### src/rtl/gcd_ctrl.sv
// Sequencer for the subtractive GCD engine: accepts operand pairs, loads and runs
// the engine, bypasses zero operands, abandons runaway jobs and returns results.
module gcd_ctrl #(
    parameter int unsigned WIDTH   = 40,
    parameter int unsigned CNT_W   = 24,
    parameter int unsigned TIMEOUT = 24'hFFFFFF
) (
    input  logic             clk,
    input  logic             reset,
    input  logic             in_valid,
    output logic             in_ready,
    input  logic [WIDTH-1:0] in_x,
    input  logic [WIDTH-1:0] in_y,
    output logic             out_valid,
    input  logic             out_ready,
    output logic [WIDTH-1:0] out_gcd,
    output logic             out_coprime,
    output logic             out_zero,
    output logic             out_timeout,
    output logic [CNT_W-1:0] out_cycles,
    output logic             eng_reset,
    output logic [WIDTH-1:0] eng_x,
    output logic [WIDTH-1:0] eng_y,
    input  logic [WIDTH-1:0] eng_result
);

    typedef enum logic [1:0] {
        IDLE,
        LOAD,
        RUN,
        DONE
    } state_t;

    localparam logic [CNT_W-1:0] TO_LAST = CNT_W'(TIMEOUT - 1);

    state_t           state_q;
    logic             in_ready_q;
    logic             out_valid_q;
    logic [WIDTH-1:0] out_gcd_q;
    logic             out_coprime_q;
    logic             out_zero_q;
    logic             out_timeout_q;
    logic [CNT_W-1:0] out_cycles_q;
    logic             eng_reset_q;
    logic [WIDTH-1:0] eng_x_q;
    logic [WIDTH-1:0] eng_y_q;
    logic [CNT_W-1:0] cnt_q;
    logic [CNT_W-1:0] cnt_d;
    logic [WIDTH-1:0] bypass_gcd_d;

    // Saturating increment of the RUN-cycle counter.
    always_comb begin
        cnt_d        = (cnt_q == '1) ? cnt_q : cnt_q + 1'b1;
        bypass_gcd_d = in_x | in_y;
    end

    always_ff @(posedge clk or posedge reset) begin
        if (reset) begin
            state_q       <= IDLE;
            in_ready_q    <= 1'b0;
            out_valid_q   <= 1'b0;
            out_gcd_q     <= '0;
            out_coprime_q <= 1'b0;
            out_zero_q    <= 1'b0;
            out_timeout_q <= 1'b0;
            out_cycles_q  <= '0;
            eng_reset_q   <= 1'b1;
            eng_x_q       <= '0;
            eng_y_q       <= '0;
            cnt_q         <= '0;
        end else begin
            case (state_q)
                IDLE: begin
                    if (in_ready_q && in_valid) begin
                        eng_x_q    <= in_x;
                        eng_y_q    <= in_y;
                        cnt_q      <= '0;
                        in_ready_q <= 1'b0;
                        if (in_x == '0 || in_y == '0) begin
                            state_q       <= DONE;
                            out_valid_q   <= 1'b1;
                            out_zero_q    <= 1'b1;
                            out_cycles_q  <= '0;
                            out_gcd_q     <= bypass_gcd_d;
                            out_coprime_q <= (bypass_gcd_d == WIDTH'(1));
                        end else begin
                            state_q <= LOAD;
                        end
                    end else begin
                        in_ready_q <= 1'b1;
                    end
                end
                LOAD: begin
                    state_q     <= RUN;
                    eng_reset_q <= 1'b0;
                end
                RUN: begin
                    if (eng_result != '0) begin
                        state_q       <= DONE;
                        eng_reset_q   <= 1'b1;
                        out_valid_q   <= 1'b1;
                        out_gcd_q     <= eng_result;
                        out_coprime_q <= (eng_result == WIDTH'(1));
                        out_cycles_q  <= cnt_q;
                    end else if (cnt_q == TO_LAST) begin
                        // The final busy cycle is counted, so a timeout reports TIMEOUT cycles.
                        state_q       <= DONE;
                        eng_reset_q   <= 1'b1;
                        out_valid_q   <= 1'b1;
                        out_gcd_q     <= '0;
                        out_coprime_q <= 1'b0;
                        out_timeout_q <= 1'b1;
                        out_cycles_q  <= cnt_d;
                    end else begin
                        cnt_q <= cnt_d;
                    end
                end
                DONE: begin
                    if (out_ready) begin
                        state_q       <= IDLE;
                        in_ready_q    <= 1'b1;
                        out_valid_q   <= 1'b0;
                        out_coprime_q <= 1'b0;
                        out_zero_q    <= 1'b0;
                        out_timeout_q <= 1'b0;
                    end
                end
                default: state_q <= IDLE;
            endcase
        end
    end

    assign in_ready    = in_ready_q;
    assign out_valid   = out_valid_q;
    assign out_gcd     = out_gcd_q;
    assign out_coprime = out_coprime_q;
    assign out_zero    = out_zero_q;
    assign out_timeout = out_timeout_q;
    assign out_cycles  = out_cycles_q;
    assign eng_reset   = eng_reset_q;
    assign eng_x       = eng_x_q;
    assign eng_y       = eng_y_q;

endmodule

### config.mk
export PLATFORM = ihp-sg13g2
export DESIGN_NAME = gcd_ctrl
export DESIGN_NICKNAME = d
export VERILOG_FILES = /design/src/rtl/gcd_ctrl.sv
export SDC_FILE = /design/constraint.sdc
export NUM_CORES = 1
export LEC_CHECK = 0
export BUFFER_PORTS_ARGS = -buffer_cell sg13g2_buf_2
export CELL_PAD_IN_SITES_DETAIL_PLACEMENT = 1
export CELL_PAD_IN_SITES_GLOBAL_PLACEMENT = 1
export CORE_MARGIN = 22
export CORE_UTILIZATION = 39
export CTS_CLUSTER_DIAMETER = 80
export DETAILED_ROUTE_END_ITERATION = 10
export GPL_ROUTABILITY_DRIVEN = 0
export PLACE_DENSITY_LB_ADDON = 0.1
export REMOVE_ABC_BUFFERS = 1
export SYNTH_ARGS = -nofsm -noshare
export SYNTH_HDL_FRONTEND = slang
export SYNTH_SLANG_ARGS = --single-unit
### constraint.sdc
create_clock -name clk -period 3.7 [get_ports clk]
set_input_delay 0.555 -clock clk [delete_from_list [all_inputs] [get_ports clk]]
set_output_delay 0.555 -clock clk [all_outputs]
set_load 0.05 [all_outputs]
==> flow_summary.json, run 1 <==
{
  "run_status": "finished with violations",
  "violations": "max-fanout violations",
  "cts_sinks": 176,
  "fp-row-count": 53,
  "postSynthAreaPerCell_sq_um": 19.4,
  "drv_fanout": 1,
  "synth_area_leader_cell": "dfrbpq_1",
  "synth_seq_cells": 176,
  "grt_pass1_vias": 8428,
  "hp-class": "register to register",
  "grt-ovfl-total": 0,
  "yosysTopAreaCellShare": 0.532,
  "multi_input_area_sq_um": 6370,
  "wl_per_cell_um": 37.9,
  "worst_setup_path_start_kind": "primary input",
  "cts_tree": "built",
  "die_area_sq_um": 61500,
  "critical_path.top_delay_family": "simple AND/OR/NAND/NOR gates",
  "crit_slowest_cell": "nor3_2",
  "ant_nets": 0,
  "die_w_um": 248,
  "drt_iter0_markers": 350,
  "antenna_cells": 0,
  "core-area_sq_um": 40800,
  "post_cts_resized": 0,
  "endpoint_kind": "register",
  "antenna_found_initial": 0,
  "final_cell_mix": "buf_2 (281), dfrbpq_1 (176), mux2_1 (144), buf_1 (82), inv_1 (79)",
  "ctsHoldBuffers": 0,
  "period_needed_ps": 2490,
  "crit_fanout": 8,
  "start_util": 0.398,
  "syn_inst": 836,
  "area_growth_pct": 24.4,
  "cts_setup_buffers": 0,
  "grt_pass1_wl_um": 65900,
  "drc": 0,
  "clk_latency_ps": 380,
  "worstPathRequired_ps": 3960,
  "critPathKind": "primary input to register",
  "maxSlewHeadroom": 0.779,
  "total_power_w": 0.00871,
  "setup_viol_count_final": 0,
  "synth_seq_area_share": 0.532,
  "synth_compound_area_frac": 0.0893,
  "p_leak_nw": 1320,
  "synthMuxAreaShare": 0.161,
  "taps": 0,
  "drive_gt1_frac": 0.286,
  "fmax_mhz": 402,
  "synth.distinct_cells": 31,
  "period_share": 0.672,
  "yosys.area_share.simple": 0.143,
  "dr.pass1.iters": 4,
  "path_buf_inv": 3,
  "synth_comb_area_leader": "multiplexers",
  "numPortBuffers": 273,
  "fin_worst_skew_ps": 6.16,
  "layout_commonest_cell": "buf_2",
  "tightest_slew_ps": 554,
  "fp.dieH_um": 248,
  "syn-cell-area_sq_um": 16200,
  "yosysWarnings": 1,
  "via_per_inst": 6.27,
  "maxCapViolations": 0,
  "hold_violations": 0,
  "ff_latch_area_sq_um": 8620,
  "htree_levels": 5,
  "num_vias": 7497,
  "grt_setup_unrepaired": "no",
  "yosys-top-cells-area": "dfrbpq_1 (53%), mux2_1 (16%), a21oi_1 (3.9%)",
  "fillers": 2690,
  "fin_nets": 1306,
  "grt_max_degree": 17,
  "crit_path_frequent_cell": "buf_2",
  "wl_um": 45300,
  "path_cells": "buf_2, nor4_1, nand4_1, nor3_1, a221oi_1, nor3_2, buf_2, buf_2, mux2_1",
  "path_clk_slew_ps": 30,
  "utilization": 0.495,
  "powerDensity_nw_per_um2": 432,
  "clock_path_buffers": 3,
  "max-vdd-ir-drop_mv": 5.43,
  "synth-xor-area-share": 0,
  "arrival_ps": 2740,
  "grt_usage": 0.0971,
  "slowest_delay_ps": 350,
  "hpwlAfterDp_um": 36800,
  "cts_buffers": 49,
  "clock-root-buffer": "buf_8",
  "drv_slew": 0,
  "ioPinCount": 274
}
[logic make-up (layout without fill, tap and decap cells)]
kind of cell | Yosys count | after routing
AOI/OAI and AO/OA | 144 | 144
buffers and inverters | 135 | 495
muxes | 144 | 144
and+or+nand+nor | 237 | 237
DFF | 176 | 176
[flip-flops by register name, indices dropped and copies added (netlist names)]
register     cells
in_ready         1
out_gcd         40
state_q          2
out_timeout      1
out_valid        1
eng_y           40
out_cycles      24
eng_reset        1
out_zero         1
cnt_q           24
eng_x           40
out_coprime      1
[worst reg2reg max path: stages (launching register included)]
cell and delay (ps):
dfrbpq_1 250, nand4_1 360, or3_1 260, or4_1 290, and3_2 180, nor3_2 320, buf_2 250, buf_2 180
mux2_1 190
[final timing paths]
check                                   end         from  depth (start not counted)  slack (ps)
worst max-delay path            out_gcd[12]      in_y[8]                          9        1210
worst min-delay path            out_timeout  out_timeout                          2         290
worst max register to register  out_gcd[12]     cnt_q[5]                          8        1300
worst min register to register  out_timeout  out_timeout                          2         290
max in group asynchronous       out_gcd[37]        reset                          6        2210
min in group asynchronous         eng_y[15]        reset                          2         550
[where the power goes]
group	switching, W	total, W	internal, W
Clock	0.000653	0.00195	0.00130
Sequential	0.000233	0.00371	0.00348
Combinational	0.00195	0.00305	0.00110
[final cells by class]
type | instances | share of cell area
Sequential cell | 176 | 0.427
Clock buffer | 49 | 0.0746
Clock inverter | 16 | 0.00432
Inverter | 63 | 0.0170
Timing Repair Buffer | 367 | 0.161
Multi-Input combinational cell | 525 | 0.316
[synth_stat cells, drive strengths merged]
master / number
a21o: 26
a21oi: 70
a221oi: 6
a22oi: 8
and2: 4
and3: 6
and4: 10
buf: 72
dfrbpq: 176
inv: 63
mux2: 144
nand2: 31
nand2b: 9
nand3: 19
nand3b: 2
nand4: 22
nor2: 33
nor2b: 3
nor3: 56
nor4: 35
o21ai: 34
or2: 3
or3: 1
or4: 3
[per-stage QoR]
step                      setup TNS, ps  cell area (sq um)  std cells  setup WS [ps]  hold WS (ps)
after global routing                  0              20200       1196            864           317
after floorplan                  -16160              15300        764           -196           279
final                                 0              20200       1196           1210           294
after global placement                0              18600       1131            657           287
after detailed placement              0              18600       1131            595           286
after CTS                             0              20200       1196            989           296
[per-layer routing]
| metal | vias to the layer above | GRT usage | routed length (um) |
|---|---|---|---|
| Metal5 | - | 0 | 0 |
| Metal4 | 0 | 0.00186 | 482 |
| Metal3 | 66 | 0.167 | 21800 |
| Metal2 | 3608 | 0.225 | 23000 |
| Metal1 | 3823 | - | - |
Power figures use the tool's default switching activity.
==> inputs of run 2 (changes only) <==
--- a/config.mk
+++ b/config.mk
@@ -5,11 +5,12 @@
 export SDC_FILE = /design/constraint.sdc
 export NUM_CORES = 1
 export LEC_CHECK = 0
+export ABC_AREA = 1
 export BUFFER_PORTS_ARGS = -buffer_cell sg13g2_buf_2
 export CELL_PAD_IN_SITES_DETAIL_PLACEMENT = 1
 export CELL_PAD_IN_SITES_GLOBAL_PLACEMENT = 1
 export CORE_MARGIN = 22
-export CORE_UTILIZATION = 39
+export CORE_UTILIZATION = 37
 export CTS_CLUSTER_DIAMETER = 80
 export DETAILED_ROUTE_END_ITERATION = 10
 export GPL_ROUTABILITY_DRIVEN = 0
==> constraint.sdc (replaced) <==
create_clock -name clk -period 2 [get_ports clk]
set_input_delay 0.3 -clock clk [delete_from_list [all_inputs] [get_ports clk]]
set_output_delay 0.3 -clock clk [all_outputs]
set_load 0.05 [all_outputs]
==> flow_summary.json, run 2 <==
{
  "worstPathRequired_ps": 2250,
  "maxCapViolations": 0,
  "setup.worst_path.start": "state_q[1]",
  "via_per_inst": 5.63,
  "arrival_ps": 1970,
  "drv_slew": 0,
  "ant_nets": 0,
  "grt_setup_unrepaired": "no",
  "area_growth_pct": 26.0,
  "hp-class": "primary input to register",
  "die_area_sq_um": 65500,
  "synth_seq_cells": 176,
  "fin_ws_ps": 278,
  "yosysTopAreaCellShare": 0.519,
  "grt_pass1_vias": 9611,
  "die_w_um": 256,
  "syn-cell-area_sq_um": 16600,
  "yosys_most_used_dff": "dfrbpq_1",
  "ioPinCount": 274,
  "max-vdd-ir-drop_mv": 13.1,
  "crit_fanout": 8,
  "synth.distinct_cells": 31,
  "endpoint_kind": "register",
  "maxSlewHeadroom": 0.860,
  "clk_latency_ps": 370,
  "drc": 0,
  "final_cell_mix": "buf_2 (288), nand2_1 (211), nor2_1 (196), dfrbpq_1 (176), a21oi_1 (126)",
  "timing.rr.end": "out_gcd[24]",
  "cts_sinks": 176,
  "grt_usage": 0.0979,
  "slowest_delay_ps": 250,
  "fp-row-count": 55,
  "p_leak_nw": 1420,
  "htree_levels": 5,
  "fp.dieH_um": 256,
  "crit_slowest_cell": "dfrbpq_1",
  "dr.pass1.iters": 4,
  "period_share": 0.861,
  "core-area_sq_um": 44000,
  "holdWs_ps": 114,
  "wl_metal2_um": 24700,
  "taps": 0,
  "place_ws_ps": 22.0,
  "drv_fanout": 1,
  "violations": "max-fanout violations",
  "synth_seq_area_share": 0.519,
  "hold_violations": 0,
  "synth_most_common_cell": "nand2_1",
  "wl_per_cell_um": 32.1,
  "hold_depth": 3,
  "ctsHoldBuffers": 0,
  "drt_iter0_markers": 339,
  "route.metal4.wl_um": 378,
  "drive_gt1_frac": 0.253,
  "grt_max_degree": 17,
  "yosys-top-cells-count": "nand2_1 (211), nor2_1 (196), dfrbpq_1 (176)",
  "numPortBuffers": 273,
  "powerDensity_nw_per_um2": 759,
  "setup_viol_count_final": 0,
  "syn_inst": 1112,
  "top_layer_used": "Metal4",
  "synth_area_leader_cell": "dfrbpq_1",
  "hp-start": "in_y[20]",
  "path_clk_slew_ps": 30,
  "path_cells": "inv_1, nor2_1, buf_2, buf_1, buf_1, buf_1, a21oi_1, a21oi_1, a21oi_1",
  "yosysWarnings": 1,
  "hpwlAfterDp_um": 40500,
  "cts_tree": "built",
  "clock-root-buffer": "buf_8",
  "period_needed_ps": 1720,
  "reg2reg_slack_ps": 280,
  "grt-ovfl-total": 0,
  "run_status": "finished with violations",
  "yosys-top-cells-area": "dfrbpq_1 (52%), nand2_1 (9.2%), nor2_1 (8.6%)",
  "start_util": 0.378,
  "antenna_cells": 0,
  "path_buf_inv": 5,
  "antenna_found_initial": 0,
  "wl_metal3_um": 23600,
  "tightest_slew_ps": 352,
  "post_cts_resized": 0,
  "fin_nets": 1628,
  "r2r_start": "state_q[1]",
  "layout_commonest_cell": "buf_2",
  "cts_buffers": 49,
  "fmax_mhz": 581,
  "wl_um": 48700,
  "critPathKind": "register to register",
  "critical_path.top_delay_family": "buffers and inverters",
  "clock_path_buffers": 3,
  "r2r_cells": 9,
  "min_to": "eng_y[20]",
  "num_vias": 8550,
  "total_power_w": 0.0159,
  "fin_worst_skew_ps": 5.56,
  "worst_setup_path_start_kind": "register",
  "cts_setup_buffers": 0,
  "grt_pass1_wl_um": 71500,
  "postSynthAreaPerCell_sq_um": 14.9,
  "final.setup.tns_ps": 0
}
==> run 2: changes by cell type after synthesis, sizes merged, moves of 25 or more <==
cell,delta
o21ai,+39
mux2,-124
a21o,-25
nand2,+202
inv,+48
nor3,-43
nor2,+170
a21oi,+56
==> run 2: report_power, final <==
part / switching (W) / total (W) / internal (W)
Combinational: 0.00384 / 0.00542 / 0.00157
Clock: 0.00121 / 0.00361 / 0.00240
Sequential: 0.000453 / 0.00687 / 0.00642
==> run 2: logic make-up after synthesis <==
kind of cell / Yosys count / share of synthesized area
simple gates: 539 / 0.259
xor+xnor: 8 / 0.00699
compound gates: 201 / 0.110
buf+inv: 168 / 0.0838
flops: 176 / 0.519
mux: 20 / 0.0218
==> run 2: final cells by class <==
class,count,area [sq um]
clock buffers,49,1500
clock inverters,16,87.1
fillers,3121,23100
inverters,111,621
multi-input cells,768,6610
flip-flops and latches,176,8620
repair buffers,398,3500
==> run 2: how the worst max path moves through the flow <==
stage / end / slack, ps / cells after the start
after global routing: out_gcd[24] / 80 / 9
final: out_gcd[24] / 280 / 9
after floorplan: out_cycles[14] / -1990 / 8
after CTS: out_gcd[24] / 290 / 9
after detailed placement: out_gcd[19] / 20 / 15
after global placement: out_gcd[20] / 40 / 15
==> run 2: layer usage <==
metal,vias to the layer above,global-route usage
Metal1,4499,-
Metal2,3998,0.227
Metal4,0,0.000799
Metal5,-,0
Metal3,53,0.169
==> run 2: per-stage QoR <==
stage               cell area (sq um)  instances   util
detailed placement              19300       1453  0.440
global placement                19300       1453  0.440
global route                    20900       1518  0.476
finish                          20900       1518  0.476
CTS                             20900       1518  0.476
floorplan                       15800       1055      -
==> run 2: worst register-to-register path, delay by kind of cell, from the launching register on <==
kind,cells,stage delay (ps)
flops,1,250
compound gates,3,240
buf+inv,5,870
simple gates,1,240
